==> src/rtl/io_bus_master.sv <==
// rtl/io_bus_master.sv - Z80-style I/O bus cycle master with wait states and timeout
module io_bus_master #(
  parameter logic [7:0] MAX_WAIT = 8'd255
) (
  input  logic       clk,
  input  logic       reset,
  input  logic       cmd_valid,
  output logic       cmd_ready,
  input  logic       cmd_wr,
  input  logic [7:0] cmd_addr,
  input  logic [7:0] cmd_wdata,
  output logic       rsp_valid,
  output logic [7:0] rsp_rdata,
  output logic       rsp_timeout,
  output logic       iorq_n,
  output logic       rd_n,
  output logic       wr_n,
  output logic [7:0] addr,
  output logic [7:0] DO,
  input  logic [7:0] DI,
  input  logic       wait_n
);

  typedef enum logic [2:0] {IDLE, T1, T2, TW, T3} state_t;

  state_t     state, next_state;
  logic       wr_q;
  logic [7:0] wait_cnt;
  logic       tw_first;

  logic       accept;
  logic       stall;
  logic       timeout_hit;
  logic       strobe_on;

  logic       cmd_ready_d, rsp_valid_d, rsp_timeout_d;
  logic       iorq_n_d, rd_n_d, wr_n_d;
  logic [7:0] rsp_rdata_d, addr_d, do_d;

  assign accept = (state == IDLE) && cmd_valid && cmd_ready;
  assign stall  = (state == TW) && !wait_n;
  // The first TW cycle is the mandatory one; stalls are counted from the
  // second TW sample onward, so the timeout fires when the count is exhausted.
  assign timeout_hit = stall && !tw_first && (wait_cnt == MAX_WAIT);

  // State register
  always_ff @(posedge clk or posedge reset) begin
    if (reset) state <= IDLE;
    else       state <= next_state;
  end

  // Next-state decode
  always_comb begin
    next_state = state;
    case (state)
      IDLE:    if (accept) next_state = T1;
      T1:      next_state = T2;
      T2:      next_state = TW;
      TW:      if (wait_n || timeout_hit) next_state = T3;
      T3:      next_state = IDLE;
      default: next_state = IDLE;
    endcase
  end

  // Next values of the registered outputs, derived from the state being entered
  always_comb begin
    strobe_on     = (next_state == T2) || (next_state == TW);
    cmd_ready_d   = (next_state == IDLE);
    iorq_n_d      = !strobe_on;
    rd_n_d        = !(strobe_on && !wr_q);
    wr_n_d        = !(strobe_on && wr_q);
    rsp_valid_d   = (next_state == T3);
    rsp_timeout_d = timeout_hit;
    addr_d        = accept ? cmd_addr : addr;
    do_d          = (accept && cmd_wr) ? cmd_wdata : DO;
    rsp_rdata_d   = rsp_rdata;
    if ((state == TW) && (next_state == T3) && !wr_q)
      rsp_rdata_d = timeout_hit ? 8'hFF : DI;
  end

  // Output registers; reset forces the bus idle without waiting for a clock
  always_ff @(posedge clk or posedge reset) begin
    if (reset) begin
      cmd_ready   <= 1'b0;
      iorq_n      <= 1'b1;
      rd_n        <= 1'b1;
      wr_n        <= 1'b1;
      addr        <= 8'h00;
      DO          <= 8'h00;
      rsp_valid   <= 1'b0;
      rsp_timeout <= 1'b0;
      rsp_rdata   <= 8'h00;
    end else begin
      cmd_ready   <= cmd_ready_d;
      iorq_n      <= iorq_n_d;
      rd_n        <= rd_n_d;
      wr_n        <= wr_n_d;
      addr        <= addr_d;
      DO          <= do_d;
      rsp_valid   <= rsp_valid_d;
      rsp_timeout <= rsp_timeout_d;
      rsp_rdata   <= rsp_rdata_d;
    end
  end

  // Command direction latch and wait-state counter
  always_ff @(posedge clk or posedge reset) begin
    if (reset) begin
      wr_q     <= 1'b0;
      wait_cnt <= 8'h00;
      tw_first <= 1'b0;
    end else begin
      if (accept) wr_q <= cmd_wr;
      if (state == T2) begin
        wait_cnt <= 8'h00;
        tw_first <= 1'b1;
      end else if (stall && !timeout_hit) begin
        if (tw_first) tw_first <= 1'b0;
        else          wait_cnt <= wait_cnt + 8'd1;
      end
    end
  end

endmodule

==> config.mk <==
export PLATFORM = ihp-sg13g2
export DESIGN_NAME = io_bus_master
export DESIGN_NICKNAME = d
export VERILOG_FILES = /design/src/rtl/io_bus_master.sv
export SDC_FILE = /design/constraint.sdc
export NUM_CORES = 1
export LEC_CHECK = 0
export BUFFER_PORTS_ARGS = -buffer_cell sg13g2_buf_4
export CAP_MARGIN = 20
export CORE_ASPECT_RATIO = 1.4
export CORE_MARGIN = 20
export CORE_UTILIZATION = 55
export CTS_CLUSTER_SIZE = 6
export DETAILED_ROUTE_END_ITERATION = 8
export PLACE_DENSITY = 0.87
export SLEW_MARGIN = 5
export SYNTH_ARGS = -nofsm -noshare
export SYNTH_HDL_FRONTEND = slang
export SYNTH_SLANG_ARGS = --single-unit
==> constraint.sdc <==
create_clock -name clk -period 3.3 [get_ports clk]
set_input_delay 0.33 -clock clk [delete_from_list [all_inputs] [get_ports clk]]
set_output_delay 0.33 -clock clk [all_outputs]
set_load 0.1 [all_outputs]
==> results.py <==
metrics = {
    "power_and_ir_drop": {
        "p_seq_share_pct": 46.4,
        "power_density_nw_per_um2": 525,
        "pwr-share-clk_pct": 9.9,
        "ir_drop_mv": 1.68,
        "sw_frac_of_total_pct": 40.0,
        "internal-power_uw": 1320,
        "switching_power_uw": 882,
        "p_total_uw": 2200,
        "power_frac_comb_pct": 43.7,
        "p_leak_uw": 0.122,
    },
    "critical_path": {
        "crit_path_end_kind": "flip-flop",
        "cp.arrival_ps": 1410,
        "cp_num_buf_inv": 2,
        "cp.required_ps": 3410,
        "r2r-start": "rsp_valid",
        "worstPathCellList": "buf_1, inv_1, and4_1, and2_1, mux2_1",
        "start_kind": "flip-flop",
        "worstSetupPathType": "flip-flop to flip-flop",
        "path_delay_family": "simple AND/OR/NAND/NOR gates",
        "crit_fanout": 8,
        "cp_slowest_cell": "and2_1",
        "slowest_delay_ps": 270,
        "cp-startpoint": "rsp_valid",
    },
    "clock_tree": {
        "cts_max_path_buffers": 2,
        "cts_resized": 0,
        "clk_pin_slew_ps": 40,
        "ctsRootBufferMaster": "buf_4",
        "postCtsSetupBuffers": 0,
        "cts.sinks": 42,
        "numCtsBuffers": 9,
        "cts_hold_buf": 0,
        "h-tree-depth": 3,
        "clkLatencyLatePin_ps": 230,
        "cts_tree": "built",
    },
    "yosys": {
        "synth_area_leaders": "dfrbpq_1 65%, mux2_1 9.2%, inv_1 3.3%",
        "yosysSeqAreaShare_pct": 64.9,
        "ys_types": 21,
        "synthesis.nets": 183,
        "yosys.area.top_type": "dfrbpq_1",
        "synth_cells": 154,
        "ys_seq_elements": 42,
        "netlist_area_sq_um": 3170,
        "synth_flop_cell": "dfrbpq_1",
        "synth_warnings": 1,
        "synth_top_area_share_pct": 64.9,
        "syn_avg_cell_area_sq_um": 20.6,
    },
    "sta": {
        "rsz0062_at_grt": "false",
        "hold_viol_final": 0,
        "skew_ps": 3.96,
        "setup_tns_ps": 0,
        "final-setup-viol-count": 0,
        "slew_headroom_pct": 80.0,
        "drv_fanout": 0,
        "hold_slack_ps": 268,
        "clock.fmax_mhz": 770,
        "period_share_pct": 39.3,
        "worst_slew_pin_slew_ps": 500,
        "slew_violations": 0,
        "period_needed_ps": 1300,
    },
    "min_path": {
        "hp-start": "cmd_wr",
        "hp-class": "input pin to flip-flop",
    },
    "floorplan": {
        "rows": 23,
        "fp.dieArea_sq_um": 13500,
        "die_h_um": 130,
        "initial_core_util_pct": 57.1,
        "tap_cells": 0,
        "die_x_um": 104,
        "core_sq_um": 5550,
        "ios": 59,
    },
    "grt": {
        "antenna_found_initial": 0,
        "gr-total-overflow": 0,
        "grt_pass1_vias": 1392,
        "grtUsageTotal_pct": 6.62,
        "grt_max_degree": 9,
        "grt_pass1_wl_um": 9550,
    },
    "layout": {
        "fillers": 203,
        "drive_above_1_share_pct": 29.4,
        "area_delta_synth_final_pct": 32.4,
        "diodes": 0,
        "fin_nets": 256,
    },
    "drt": {
        "wire_per_inst_um": 26.9,
        "drt_pass1_iterations": 4,
        "wl_um": 6210,
        "drc": 0,
        "ant_nets": 0,
        "viasPerCell": 5.90,
        "drt_iter0_drc": 105,
        "vias": 1364,
    },
    "run": {
        "cap_violations": 0,
    },
    "placed_design": {
        "numPortBuffers": 58,
        "dp_hpwl_um": 4990,
        "gp_congestion": 0.574,
    },
    "run_status": {
        "status": "finished clean",
    },
}
-- stage by stage --
stage	utilization (%)	setup WS (ps)	instance area [sq um]	std cells
2_1_floorplan	-	2030	3170	154
3_3_place_gp	72.7	2050	4040	216
3_5_place_dp	72.7	2020	4040	216
4_1_cts	75.7	2000	4200	231
5_1_grt	75.7	1910	4200	231
6_report	75.7	2000	4200	231
-- power groups by stage --
stage                     sequential [uW]  combinational (uW)  clock, uW
after detailed placement             1030                 964          0
final                                1020                 963        218
after CTS                            1020                 970        223
after floorplan                      1490                 224          0
after global placement               1020                 953          0
after global routing                 1030                1000        242
-- path summary, 6_finish.rpt --
check | end | slack [ps] | depth (start not counted)
worst max register to register | DO[1] | 2000 | 5
worst max-delay path | DO[1] | 2000 | 5
max in group asynchronous | rsp_rdata[0] | 2360 | 4
worst min register to register | rsp_rdata[0] | 300 | 2
min in group asynchronous | tw_first | 440 | 2
worst min-delay path | wr_q | 270 | 3
-- state kept, by name, summed over array words and instances, names as in the netlist, 2 cells and up --
name	cells
state	2
DO	8
wait_cnt	8
addr	8
rsp_rdata	8
-- routing by layer --
layer / track usage [%] / up-vias / wire length [um]
Metal5: 0 / - / 0
Metal2: 18.8 / 622 / 3640
Metal4: 0 / 0 / 132
Metal3: 8.92 / 34 / 2430
Metal1: - / 708 / -
-- Yosys cell counts, types with 2 or more instances --
library cell and number:
nand2_1 7, nor2_1 13, a21oi_1 11, nor3_1 3, and2_1 6, nor4_1 3, o21ai_1 11, and4_1 3
nand3_1 2, nand2b_1 2, buf_2 3, or4_1 2, nand4_1 2, a221oi_1 3, nor2b_1 3, mux2_1 16
inv_1 19, dfrbpq_1 42
-- area by class of cell --
class | count | area, sq um | share of cell area, %
Timing Repair Buffer | 65 | 893 | 21.3
Sequential cell | 42 | 2060 | 49.0
Inverter | 19 | 103 | 2.46
Clock inverter | 6 | 32.7 | 0.778
Clock buffer | 9 | 131 | 3.11
Multi-Input combinational cell | 90 | 983 | 23.4
-- cells in the final DEF, fill, tap and decap left out, types with 6 or more instances in the layout --
| cell | instances |
|---|---|
| a21oi_1 | 11 |
| and2_1 | 6 |
| buf_1 | 7 |
| buf_4 | 67 |
| dfrbpq_1 | 42 |
| inv_1 | 25 |
| mux2_1 | 16 |
| nand2_1 | 7 |
| nor2_1 | 13 |
| o21ai_1 | 11 |
-- worst register-to-register path: stages, from the launching register on --
cell and delay, ps:
dfrbpq_1 200, buf_1 140, inv_1 90, and4_1 260, and2_1 270, mux2_1 220
-- cell families (layout without fill, tap and decap cells) --
logic type,after synthesis,count (layout),synth area share [%]
multiplexers,16,16,9.15
flip-flops,42,42,64.9
buffers and inverters,22,99,4.12
AO/OA/AOI/OAI,25,25,7.67
AND/OR/NAND/NOR,49,49,14.2
Note: power is estimated with default switching activity, not from simulation.
